$ cat src/rtl/serial_addsub_ctrl.sv
// Bit-serial add/subtract unit: one full-adder cell stepped LSB-first over WIDTH cycles.
// Optional signed-overflow output enabled by defining SERIAL_ADDSUB_OVF_EN.

module full_adder_cell (
  input  logic a,
  input  logic b,
  input  logic cin,
  output logic sum,
  output logic cout
);
  assign sum  = a ^ b ^ cin;
  assign cout = (a & b) | (cin & (a ^ b));
endmodule

module serial_addsub_ctrl #(
  parameter int WIDTH = 32,
  parameter int CNT_W = $clog2(WIDTH)
) (
  input  logic             clk,
  input  logic             rst_n,
  input  logic             start,
  input  logic             op,
  input  logic [WIDTH-1:0] a,
  input  logic [WIDTH-1:0] b,
`ifdef SERIAL_ADDSUB_OVF_EN
  output logic             ovf,
`endif
  output logic             busy,
  output logic             done,
  output logic [WIDTH-1:0] result,
  output logic             cout
);

  typedef enum logic [1:0] {IDLE, RUN, DONE} state_t;

  localparam logic [CNT_W-1:0] CNT_LAST = CNT_W'(WIDTH - 1);

  state_t           state, state_nxt;
  logic             load, step, last;
  logic [WIDTH-1:0] sa, sb;
  logic             carry;
  logic [CNT_W-1:0] cnt;
  logic             cell_sum, cell_cout;

  full_adder_cell u_fa (
    .a   (sa[0]),
    .b   (sb[0]),
    .cin (carry),
    .sum (cell_sum),
    .cout(cell_cout)
  );

  assign last = (cnt == CNT_LAST);

  always_ff @(posedge clk or negedge rst_n) begin
    if (!rst_n) state <= IDLE;
    else        state <= state_nxt;
  end

  always_comb begin
    state_nxt = state;
    load      = 1'b0;
    step      = 1'b0;
    busy      = 1'b0;
    done      = 1'b0;
    case (state)
      IDLE: begin
        if (start) begin
          load      = 1'b1;
          state_nxt = RUN;
        end
      end
      RUN: begin
        busy = 1'b1;
        step = 1'b1;
        if (last) state_nxt = DONE;
      end
      DONE: begin
        done = 1'b1;
        if (start) begin
          load      = 1'b1;
          state_nxt = RUN;
        end else begin
          state_nxt = IDLE;
        end
      end
      default: state_nxt = IDLE;
    endcase
  end

  // Subtraction is a + ~b + 1: invert B at load and seed the carry with op.
  always_ff @(posedge clk or negedge rst_n) begin
    if (!rst_n) begin
      sa     <= '0;
      sb     <= '0;
      carry  <= 1'b0;
      cnt    <= '0;
      result <= '0;
      cout   <= 1'b0;
`ifdef SERIAL_ADDSUB_OVF_EN
      ovf    <= 1'b0;
`endif
    end else if (load) begin
      sa    <= a;
      sb    <= op ? ~b : b;
      carry <= op;
      cnt   <= '0;
    end else if (step) begin
      sa     <= sa >> 1;
      sb     <= sb >> 1;
      carry  <= cell_cout;
      cnt    <= cnt + CNT_W'(1);
      result <= {cell_sum, result[WIDTH-1:1]};
      if (last) begin
        cout <= cell_cout;
`ifdef SERIAL_ADDSUB_OVF_EN
        // carry still holds the carry into the MSB on the final step
        ovf  <= carry ^ cell_cout;
`endif
      end
    end
  end

endmodule

$ cat config.mk
export PLATFORM = asap7
export DESIGN_NAME = serial_addsub_ctrl
export DESIGN_NICKNAME = d
export VERILOG_FILES = /design/src/rtl/serial_addsub_ctrl.sv
export SDC_FILE = /design/constraint.sdc
export NUM_CORES = 1
export LEC_CHECK = 0
export BUFFER_PORTS_ARGS = -buffer_cell BUFx2_ASAP7_75t_R
export CAP_MARGIN = 0
export CORE_AREA = 0.8 0.8 15.8 16
export CORNER = TC
export DETAILED_ROUTE_END_ITERATION = 16
export DIE_AREA = 0 0 16.6 16.8
export HOLD_SLACK_MARGIN = 2.0
export MAX_ROUTING_LAYER = M5
export SETUP_SLACK_MARGIN = 40.0
export SYNTH_ARGS = -nofsm -noshare
export SYNTH_HDL_FRONTEND = slang
export SYNTH_SLANG_ARGS = --single-unit
$ cat constraint.sdc
# times in ps, capacitances in fF
create_clock -name clk -period 510 [get_ports clk]
set_input_delay 51 -clock clk [delete_from_list [all_inputs] [get_ports clk]]
set_output_delay 51 -clock clk [all_outputs]
set_load 1 [all_outputs]
# ---- After elaboration in Yosys (flattened, before gate mapping)
# Cells that the tools add are included.
# W data, S select, Z words.
dict set report classes {
  eq_ne 5
  n_reduce_logical 6
  n_mux 17
  addsub 1
  n_bitwise 7
}
# cell n
set op_table {}
lappend op_table {{$mux W32} 5}
lappend op_table {{$not A32 Y32} 1}
lappend op_table {{$mux W5} 2}
lappend op_table {{$mux W1} 7}
lappend op_table {{$pmux W2 S3} 1}
lappend op_table {{$add A5 B1 Y5 const B} 1}
lappend op_table {{$eq A5 B5 Y1 const B} 1}
lappend op_table {{$mux W2} 2}
lappend op_table {{$ne A2 B2 Y1 const B} 2}
lappend op_table {{$reduce_and A2 Y1} 2}
lappend op_table {{$reduce_and A3 Y1} 1}
lappend op_table {{$and A1 B1 Y1} 2}
lappend op_table {{$eq A2 B1 Y1 const B} 1}
lappend op_table {{$eq A2 B2 Y1 const B} 1}
lappend op_table {{$logic_not A2 Y1} 1}
lappend op_table {{$reduce_bool A2 Y1} 1}
lappend op_table {{$reduce_or A2 Y1} 1}
lappend op_table {{$xor A1 B1 Y1} 2}
lappend op_table {{$not A1 Y1} 1}
lappend op_table {{$or A1 B1 Y1} 1}
dict set report word_totals {
  elab_cells 43
  output_inout_bits 35
  ff_bits 105
}

# ---- Depth between registers and ports, before layout
# Gate-level depths: netlist of run 1.
dict set report logic_depth {
  depth_word 5
  mapped_depth 6
}

# ---- Hierarchy
# From an unflattened synthesis of run 1, not the netlist that was laid out.
dict set report unflattened {
  cells_unflattened 652
  area_unflattened_um2 96.549
}
# mod instances cells_per_inst area_per_inst_um2 seq_area_each_um2
set modules_own_cells {}
lappend modules_own_cells {serial_addsub_ctrl 1 649 96.199 39.803}
lappend modules_own_cells {full_adder_cell 1 3 0.350 0.000}

# ---- Worst setup path after synthesis of run 1
# No wires, ideal clock.
dict set report synth_timing {
  kind {reg-to-output}
  from {register state[0]}
  to {output done}
  arrival_ps 192.4
  n_path_buf 3
  stages_incl_launch_ff 5
  t_required_ps 459.0
  setup_slack_ps 266.6
  cell_sequence {DFFASRHQNx1 > BUFx3 > BUFx3 > BUFx2 > AND2x2}
}
dict set report synth_between {
  elab_chain_cells 2
}
# element line
set synth_rtl {}
lappend synth_rtl {{from (decl)} 38} ;# state_t state, state_nxt;
lappend synth_rtl {{from (signal assigned)} 57} ;# else state <= state_nxt;
lappend synth_rtl {{$eq A2 B2 Y1} 66} ;# case (state)
lappend synth_rtl {{$mux W1} 66}
lappend synth_rtl {{to (decl)} 29} ;# output logic done,
# Every way passes these cells.

# ---- Worst setup path after layout of run 1
dict set report layout_timing {
  from {register state[0]}
  to {output busy}
}
dict set report layout_between {
  elab_chain_cells 2
}
# element line
set layout_rtl {}
lappend layout_rtl {{$eq A2 B1 Y1} 66}
lappend layout_rtl {{$mux W1} 66}
lappend layout_rtl {{to (decl)} 28} ;# output logic busy,
# Every way passes these cells.

==> results of run 1 <==
==> synthesized netlist by cell type, types with 2 or more instances <==
library cell and count:
AO32x1 4, NOR3x1 2, BUFx3 10, AO31x2 62, INVx1 105, AND2x2 33
AO21x1 61, OA31x2 3, OA21x2 33, NAND2x1 2, INVx2 2, AND3x1 32
DFFASRHQNx1 105, OR4x1 2, OR3x1 92, AOI21x1 3, XOR2x2 32, BUFx2 50
OA211x2 2
==> power by group through the flow <==
stage | Combinational [W] | Clock, W | Sequential (W)
after floorplan | 0.000584 | 0 | 0.000458
after global placement | 0.000653 | 0 | 0.000463
after detailed placement | 0.000661 | 0 | 0.000464
after CTS | 0.000664 | 0.000134 | 0.000456
after global routing | 0.000694 | 0.000141 | 0.000462
final | 0.000663 | 0.000131 | 0.000455
==> worst max-delay path, delay by kind of cell, from the launching register on <==
kind,cells,cell delay [ps]
buf+inv,4,141
flops,1,68
simple gates,1,24
==> registers in the layout, summed over array words and instances, names as in the netlist <==
signal and cells:
cout 1, result 32, sb 32, sa 32
cnt 5, carry 1, state 2
==> layer usage <==
| metal | share of wire [%] | vias up |
|---|---|---|
| M1 | - | 2376 |
| M2 | 42 | 3551 |
| M3 | 48 | 305 |
| M4 | 5.8 | 69 |
| M5 | 4.4 | 0 |
| M6 | 0 | 0 |
| M7 | 0 | - |
==> path summary, 6_finish.rpt <==
kind                                       from  cells after the start               endpoint  slack (ps)
setup reg to reg           state[0]$_DFFE_PN0P_                      4     sb[25]$_DFFE_PN0P_         177
hold / removal                             a[8]                      3      sa[8]$_DFFE_PN0P_           8
setup / recovery           state[0]$_DFFE_PN0P_                      5                   busy         153
min in group asynchronous                 rst_n                      2  result[7]$_DFFE_PN0P_          15
hold reg to reg              sa[30]$_DFFE_PN0P_                      1     sa[30]$_DFFE_PN0P_          56
max in group asynchronous                 rst_n                      3     sb[25]$_DFFE_PN0P_         379
==> cell type report <==
type	count	area share [%]
Multi-Input combinational cell	370	42.0
Sequential cell	105	36.8
Timing Repair Buffer	114	7.98
Inverter	107	4.37
Tie cell	105	4.25
Tap cell	112	3.02
Clock buffer	12	1.24
Clock inverter	4	0.297
==> logic make-up after synthesis <==
kind of cell,after synthesis,share of synthesized area [%]
AOI/OAI and AO/OA,170,26.6
buffers and inverters,167,9.76
and+or+nand+nor,166,15.6
DFF,105,42.1
xor gates and xnor gates,33,5.60
adders and majority gates,1,0.216
other,1,0.0463
==> timing repair <==
item	4_1_cts	5_1_grt
hold buffers	0	3
endpoints found under the hold margin	0	4
setup buffers	0	0
==> cell usage in the layout (no fill, tap or decap), types with 4 or more instances in the layout <==
cell         count
AND2x2          33
AND3x1          32
AO21x1          61
AO31x2          62
AO32x1           4
BUFx2          105
BUFx3            7
BUFx4            9
DFFASRHQNx1    105
INVx1          105
OA21x2          33
OR3x1           92
TIEHIx1        105
XOR2x2          32
==> stage by stage <==
stage / hold slack (ps) / util (%)
6_report: 7.53 / 47.8
5_1_grt: 2.06 / 47.8
4_1_cts: 3.85 / 47.7
3_5_place_dp: 58.7 / 47.0
3_3_place_gp: 57.7 / 47.0
2_1_floorplan: 29.8 / -
==> results.json, run 1 <==
{
  "powerDensity_nw_per_um2": 11600,
  "pwr-share-comb_pct": 53.0,
  "path_max_fanout": 78,
  "synth.ff_latch_count": 105,
  "fin_skew_ps": 5.07,
  "p_int_w": 0.000824,
  "finalMaxSlewViolations": 0,
  "dieArea_um2": 279,
  "fin_area_um2": 108,
  "area_growth_pct": 14.4,
  "syn_area_per_cell_um2": 0.147,
  "clockRootBuffer": "BUFx4",
  "worstPathArrival_ps": 306,
  "std_cell_rows": 56,
  "gp_congestion": 0.570,
  "place_ws_ps": 182,
  "path_cells": "BUFx6f > INVx2 > NAND2x1 > INVx1 > BUFx2",
  "post_drt_wl_per_cell_um": 1.92,
  "vias": 6301,
  "drc": 0,
  "m2_usage_pct": 18.6,
  "drt_iter0_drc": 202,
  "fin_cells": 929,
  "timing.final.crit_period_ps": 357,
  "wl_m3_um": 856,
  "final-seq-area_um2": 39.8,
  "pin_count": 103,
  "layout_setup_ws_ps": 153,
  "clkTransAtPathRegs_ps": 30,
  "leakage_nw": 72.8,
  "critPathKind": "reg2out",
  "drt-pass1-iter-count": 4,
  "via_per_inst": 6.78,
  "fillCellCount": 1162,
  "cts_tree": "built",
  "yosys_warnings": 1,
  "grt.busiest_layer": "M2",
  "clock-sinks": 105,
  "tightest_slew_ps": 177,
  "drive_above_1_share_pct": 36.7,
  "overflow": 0,
  "htreeDepth": 3,
  "grt_max_degree": 79,
  "clock_latency_ps": 68,
  "maxCapViolations": 0,
  "start_kind": "register",
  "ir_worst_vdd_v": 0.00273,
  "wl_m4_um": 103,
  "wl_um": 1790,
  "relSlewSlack_pct": 44.7,
  "p_sw_share_pct": 34.0,
  "worstPathRequired_ps": 459,
  "start_util_pct": 41.8,
  "antennaDiodeCount": 0,
  "cts-buffers-inserted": 9,
  "synth_area_leader_cell": "DFFASRHQNx1",
  "port_buffers": 102,
  "synth_cells": 643,
  "cts_resized": 0,
  "p_total_w": 0.00125,
  "clockPowerShare_pct": 10.5,
  "multi_input_area_um2": 45.4,
  "fin_crit_sh_pct": 70.0,
  "first_global_vias": 6150,
  "die_h_um": 16.8,
  "hold_viol": 0,
  "status": "complete, no violations",
  "die-width_um": 16.6,
  "dp_hpwl_um": 1150,
  "totalNegativeSetupSlack_ps": 0,
  "grt_use_m3_pct": 15.5,
  "ys.flop_type": "DFFASRHQNx1",
  "synth_area_um2": 94.5,
  "place_area_um2": 106,
  "netSwitchingPower_w": 0.000425,
  "wl_m2_um": 750,
  "ys_seq_area_share_pct": 42.1,
  "grt_use_total_pct": 10.2,
  "core_um2": 226,
  "synth_top_cells_by_area": "DFFASRHQNx1 (42%), AO31x2 (15%), OR3x1 (8.5%)",
  "end_kind": "output port",
  "grt_pass1_wl_um": 2890,
  "pwr-share-seq_pct": 36.5,
  "max_freq_ghz": 2.80,
  "synth_top_area_share_pct": 42.1,
  "yosysUniqueCellTypes": 27,
  "setup_violations": 0,
  "place_inst": 910,
  "crit_slowest_cell": "DFFASRHQNx1",
  "rsz0062_at_grt": "false",
  "hold_path_class": "in2reg",
  "m4_usage_pct": 1.40,
  "cpPeakStageDelay_ps": 68,
  "antenna_left": 0,
  "fin_nets": 881,
  "max-clock-path-buffers": 2,
  "async_flop_share_pct": 100
}
No activity file was read; power rests on OpenSTA's default activity.
==> run 2: changes to the inputs <==
PLACE_DENSITY = 0.66   (was default)
clock period = 295 ps   (was 510 ps; I/O delays follow)
==> run 2 against run 1 <==
Effect of this change:
- first-iteration DRC count fell by 1.5%
- combinational power rose by 86%
- clock power increased by 78%
- cell area rose by 8.9%
- utilization up 4.3 points
- cell count increased by 9.9%
- sequential cell count did not move
- clock-buffer cell count shrank 3
- global-route usage increased by 0.39 points
- critical endpoint is now done
- largest cell class unchanged
- largest power group unchanged
==> results.json, run 2 (synthesis results as in run 1) <==
{
  "finalMaxSlewViolations": 0,
  "rr_worst_depth": 5,
  "fin_skew_ps": 5.56,
  "mostFrequentLayoutCell": "BUFx2",
  "die_h_um": 16.8,
  "die-width_um": 16.6,
  "place_ws_ps": 31.6,
  "clkTransAtPathRegs_ps": 35,
  "leakage_nw": 86.2,
  "status": "complete, no violations",
  "relSlewSlack_pct": 40.7,
  "dp_hpwl_um": 1170,
  "setup_violations": 0,
  "holdWs_ps": 6.04,
  "drc": 0,
  "max_freq_ghz": 3.93,
  "end_kind": "output port",
  "largest_registers": "result x32, sa x32, sb x32",
  "timing.final.crit_period_ps": 255,
  "totalNegativeSetupSlack_ps": 0,
  "area_growth_pct": 24.6,
  "cts_tree": "built",
  "drt_iter0_drc": 199,
  "overflow": 0,
  "clock_latency_ps": 71,
  "clockRootBuffer": "BUFx4",
  "layout_setup_ws_ps": 40.3,
  "r2r-start": "state[0]$_DFFE_PN0P_",
  "start_util_pct": 41.8,
  "max-clock-path-buffers": 2,
  "fin_nets": 973,
  "hold_path_class": "in2reg",
  "via_per_inst": 6.49,
  "gp_congestion": 0.588,
  "worstPathArrival_ps": 225,
  "grt_use_total_pct": 10.6,
  "htreeDepth": 3,
  "hold_viol": 0,
  "core_um2": 226,
  "fin_crit_sh_pct": 86.4,
  "rsz0062_at_grt": "true",
  "grt_pass1_wl_um": 2980,
  "grt_max_degree": 70,
  "std_cell_rows": 56,
  "crit_start": "state[0]$_DFFE_PN0P_",
  "powerDensity_nw_per_um2": 19100,
  "wl_um": 1860,
  "first_global_vias": 6178,
  "final_cell_mix": "BUFx2 (165), DFFASRHQNx1 (105), TIEHIx1 (105), INVx1 (104), OR3x1 (92)",
  "pin_count": 103,
  "antennaDiodeCount": 0,
  "worstPathRequired_ps": 266,
  "antenna_left": 0,
  "ir_worst_vdd_v": 0.00640,
  "port_buffers": 102,
  "fillCellCount": 1154,
  "final-seq-area_um2": 39.8,
  "min_from": "b[15]",
  "cp-endpoint": "done",
  "drt-pass1-iter-count": 4,
  "start_kind": "register",
  "timing.rr.end": "sa[31]$_DFFE_PN0P_",
  "post_drt_wl_per_cell_um": 1.82,
  "place_inst": 923,
  "critPathKind": "reg2out",
  "maxCapViolations": 0,
  "tightest_slew_ps": 190,
  "clock-sinks": 105,
  "vias": 6622,
  "path_max_fanout": 4,
  "cts-buffers-inserted": 9,
  "drive_above_1_share_pct": 43.5,
  "multi_input_area_um2": 45.7,
  "dieArea_um2": 279,
  "ff2ff_setup_slack_ps": 47,
  "fin_cells": 1021
}
-- run 2: layout make-up --
| class | count | share of cell area, % |
|---|---|---|
| tie | 105 | 3.90 |
| sequential | 105 | 33.8 |
| clock buffer | 9 | 0.780 |
| multi-input combinational | 370 | 38.8 |
| tap | 112 | 2.77 |
| inverter | 107 | 4.06 |
| timing repair buffer | 206 | 14.7 |
| clock inverter | 7 | 1.16 |
-- run 2: worst min path at each step --
stage | endpoint | slack (ps) | cells past startpoint
2_1_floorplan | carry$_DFFE_PN0P_ | 8 | 0
3_3_place_gp | result[25]$_DFFE_PN0P_ | 49 | 1
3_5_place_dp | result[25]$_DFFE_PN0P_ | 50 | 1
4_1_cts | sa[29]$_DFFE_PN0P_ | 2 | 4
5_1_grt | sb[31]$_DFFE_PN0P_ | 2 | 3
6_report | sb[15]$_DFFE_PN0P_ | 6 | 4
-- run 2: power breakdown --
group,switching (W),total [W],internal (W)
clock,0.000161,0.000233,0.0000720
combinational,0.000545,0.00123,0.000689
sequential,0.0000725,0.000787,0.000715
total,0.000778,0.00225,0.00148
-- run 2: metrics by stage --
| step | total power (W) | utilization (%) | area [µm²] |
|---|---|---|---|
| 6_report | 0.00225 | 52.1 | 118 |
| 4_1_cts | 0.00225 | 51.8 | 117 |
| 3_3_place_gp | 0.00195 | 47.6 | 108 |
| 3_5_place_dp | 0.00196 | 47.6 | 108 |
| 5_1_grt | 0.00234 | 52.1 | 118 |
| 2_1_floorplan | 0.00180 | - | 99.1 |
-- run 2: worst max-delay path: stages (launching register included) --
cell and delay (ps):
DFFASRHQNx1 70, BUFx6f 26, BUFx24 25, AND2x4 18, BUFx6f 15
-- run 2: routing by layer --
layer	vias to the layer above	wire length [µm]	part of all wire, %	GRT usage (%)
M3	341	901	49	16.1
M4	76	134	7.2	1.70
M7	-	0	0	-
M5	0	59	3.2	2.25
M2	3645	760	41	19.8
M6	0	0	0	-
M1	2560	-	-	-
-- run 2: what timing repair did --
action	CTS	global route
resized for setup	13	8
hold buffers	65	1
cloned	3	0
setup buffers	11	2
pin swaps	1	2
endpoints found under the hold margin	70	1
setup endpoints to repair	5	56
==> run 3: changes to the inputs <==
PLACE_DENSITY = default   (was 0.66)
REMOVE_ABC_BUFFERS = 1   (was default)
clock period = 320 ps   (was 295 ps; I/O delays follow)
==> run 3 against run 2 <==
Effect of this change:
- die area stayed put
- utilization down 1.8 points
- sequential share of layout area is 1.2 points higher
- sequential power shrank 7.6%
- clock-buffer cell count rose by 6
- global-route usage hardly changed
- routed wire length is 0.43% higher
- largest power group unchanged
- critical path depth rose by 1
- worst hold slack got worse by 0.66 ps
==> results.json, run 3 (synthesis results as in run 1) <==
{
  "clkTransAtPathRegs_ps": 30,
  "worstPathRequired_ps": 371,
  "netSwitchingPower_w": 0.000680,
  "p_sw_share_pct": 33.4,
  "pin_count": 103,
  "port_buffers": 102,
  "cp.depth": 5,
  "max-clock-path-buffers": 2,
  "wl_m2_um": 766,
  "dp_hpwl_um": 1210,
  "vias": 6533,
  "fillCellCount": 1213,
  "rr_worst_depth": 5,
  "drive_above_1_share_pct": 41.1,
  "final_cell_mix": "BUFx2 (145), INVx1 (105), DFFASRHQNx1 (105), TIEHIx1 (105), OR3x1 (92)",
  "grt_max_degree": 57,
  "setup_violations": 0,
  "path_max_fanout": 39,
  "pwr-share-seq_pct": 35.7,
  "start_util_pct": 41.8,
  "mostFrequentLayoutCell": "BUFx2",
  "core_um2": 226,
  "final_util_pct": 50.2,
  "wl_m3_um": 905,
  "clockPowerShare_pct": 10.9,
  "ir_worst_vdd_v": 0.00440,
  "clockRootBuffer": "BUFx4",
  "fin_nets": 940,
  "drt-pass1-iter-count": 4,
  "cts-buffers-inserted": 9,
  "tightest_slew_ps": 145,
  "leakage_nw": 81.1,
  "std_cell_rows": 56,
  "hold_viol": 0,
  "die-width_um": 16.6,
  "multi_input_area_um2": 45.5,
  "wl_m4_um": 135,
  "overflow": 0,
  "fin_crit_sh_pct": 85.7,
  "htreeDepth": 3,
  "clock-sinks": 105,
  "status": "complete, no violations",
  "crit_slowest_cell": "DFFASRHQNx1",
  "cts_tree": "built",
  "hold_depth": 4,
  "hold_path_class": "in2reg",
  "start_kind": "register",
  "max_freq_ghz": 3.65,
  "cp_num_buf_inv": 3,
  "gp_congestion": 0.578,
  "rsz0062_at_grt": "true",
  "area_growth_pct": 20.2,
  "via_per_inst": 6.61,
  "critPathKind": "reg2reg",
  "timing.final.crit_period_ps": 274,
  "largest_registers": "result x32, sa x32, sb x32",
  "wl_um": 1860,
  "drc": 0,
  "post_drt_wl_per_cell_um": 1.89,
  "cpPeakStageDelay_ps": 83,
  "fin_skew_ps": 5.54,
  "finalMaxSlewViolations": 0,
  "die_h_um": 16.8,
  "first_global_vias": 6146,
  "relSlewSlack_pct": 54.8,
  "path_delay_family": "buffers and inverters",
  "path_cells": "INVx2 > BUFx3 > BUFx3 > AND3x1 > OA31x2",
  "place_area_um2": 107,
  "fin_area_um2": 114,
  "powerDensity_nw_per_um2": 17900,
  "maxCapViolations": 0,
  "final-seq-area_um2": 39.8,
  "p_total_w": 0.00204,
  "dieArea_um2": 279,
  "grt_use_total_pct": 10.6,
  "antenna_left": 0,
  "crit_top_cell": "BUFx3",
  "clock_latency_ps": 68,
  "worstPathArrival_ps": 325,
  "end_kind": "register",
  "pwr-share-comb_pct": 53.4,
  "p_int_w": 0.00136,
  "antennaDiodeCount": 0,
  "grt_pass1_wl_um": 2960,
  "drt_iter0_drc": 150
}
run 3: changes by cell type in the layout (fill, tap and decap cells not counted), moves of 2 or more:
cell / before / now
CKINVDCx5p33: 2 / 0
AND2x2: 31 / 33
INVx5: 3 / 0
INVx3: 3 / 1
BUFx12: 0 / 2
BUFx10: 0 / 2
BUFx4: 9 / 13
BUFx3: 28 / 16
BUFx2: 165 / 145
BUFx16f: 3 / 0
AND2x4: 2 / 0
run 3: path summary, 6_finish.rpt:
kind	endpoint	slack, ps	start
setup / recovery	cnt[1]$_DFFE_PN0P_	46	state[0]$_DFFE_PN0P_
hold / removal	sa[7]$_DFFE_PN0P_	5	a[7]
setup reg to reg	cnt[1]$_DFFE_PN0P_	46	state[0]$_DFFE_PN0P_
hold reg to reg	result[31]$_DFFE_PN0P_	57	result[31]$_DFFE_PN0P_
max in group asynchronous	sa[5]$_DFFE_PN0P_	210	rst_n
min in group asynchronous	sb[25]$_DFFE_PN0P_	7	rst_n
run 3: worst reg2reg max path, stage delays in order (launching register included):
cell and delay [ps]:
DFFASRHQNx1 83, INVx2 24, BUFx3 23, BUFx3 49, AND3x1 50, OA31x2 29
run 3: area by class of cell:
class | count | area share (%)
Tap cell | 112 | 2.87
Inverter | 107 | 4.22
Timing Repair Buffer | 172 | 12.1
Tie cell | 105 | 4.04
Multi-Input combinational cell | 370 | 40.0
Clock inverter | 1 | 0.0642
Clock buffer | 15 | 1.51
Sequential cell | 105 | 35.0
Timing Repair inverter | 1 | 0.0770
run 3: power by group through the flow:
stage          Combinational (W)  Clock (W)  Sequential (W)
6_report                 0.00109   0.000221        0.000727
5_1_grt                  0.00114   0.000235        0.000737
4_1_cts                  0.00108   0.000224        0.000728
3_5_place_dp             0.00106          0        0.000741
3_3_place_gp             0.00104          0        0.000740
2_1_floorplan           0.000885          0        0.000774
run 3: what timing repair did:
| item | in CTS | in global routing |
|---|---|---|
| hold endpoints to repair | 73 | 5 |
| hold buffers | 36 | 5 |
| setup endpoints to repair | 2 | 9 |
| gates resized for setup | 7 | 5 |
| setup buffers | 5 | 3 |
| pin swaps | 0 | 0 |
| gates cloned | 2 | 2 |
run 3: stage by stage:
stage	std cells	setup TNS, ps	hold WS [ps]	setup slack, ps
floorplan	687	-48718	10.8	-541
finish	988	0	5.38	45.9
global route	988	0	2.16	34.3
detailed placement	919	0	58.3	55.0
global placement	919	0	58.0	62.2
CTS	978	0	2.72	38.6
run 3: routing by layer:
layer	global-route usage, %	vias to the layer above	part of all wire (%)
M1	-	2494	-
M2	19.4	3671	41
M3	16.2	315	49
M4	1.67	53	7.2
M5	2.48	0	3.0
M6	-	0	0
M7	-	-	0
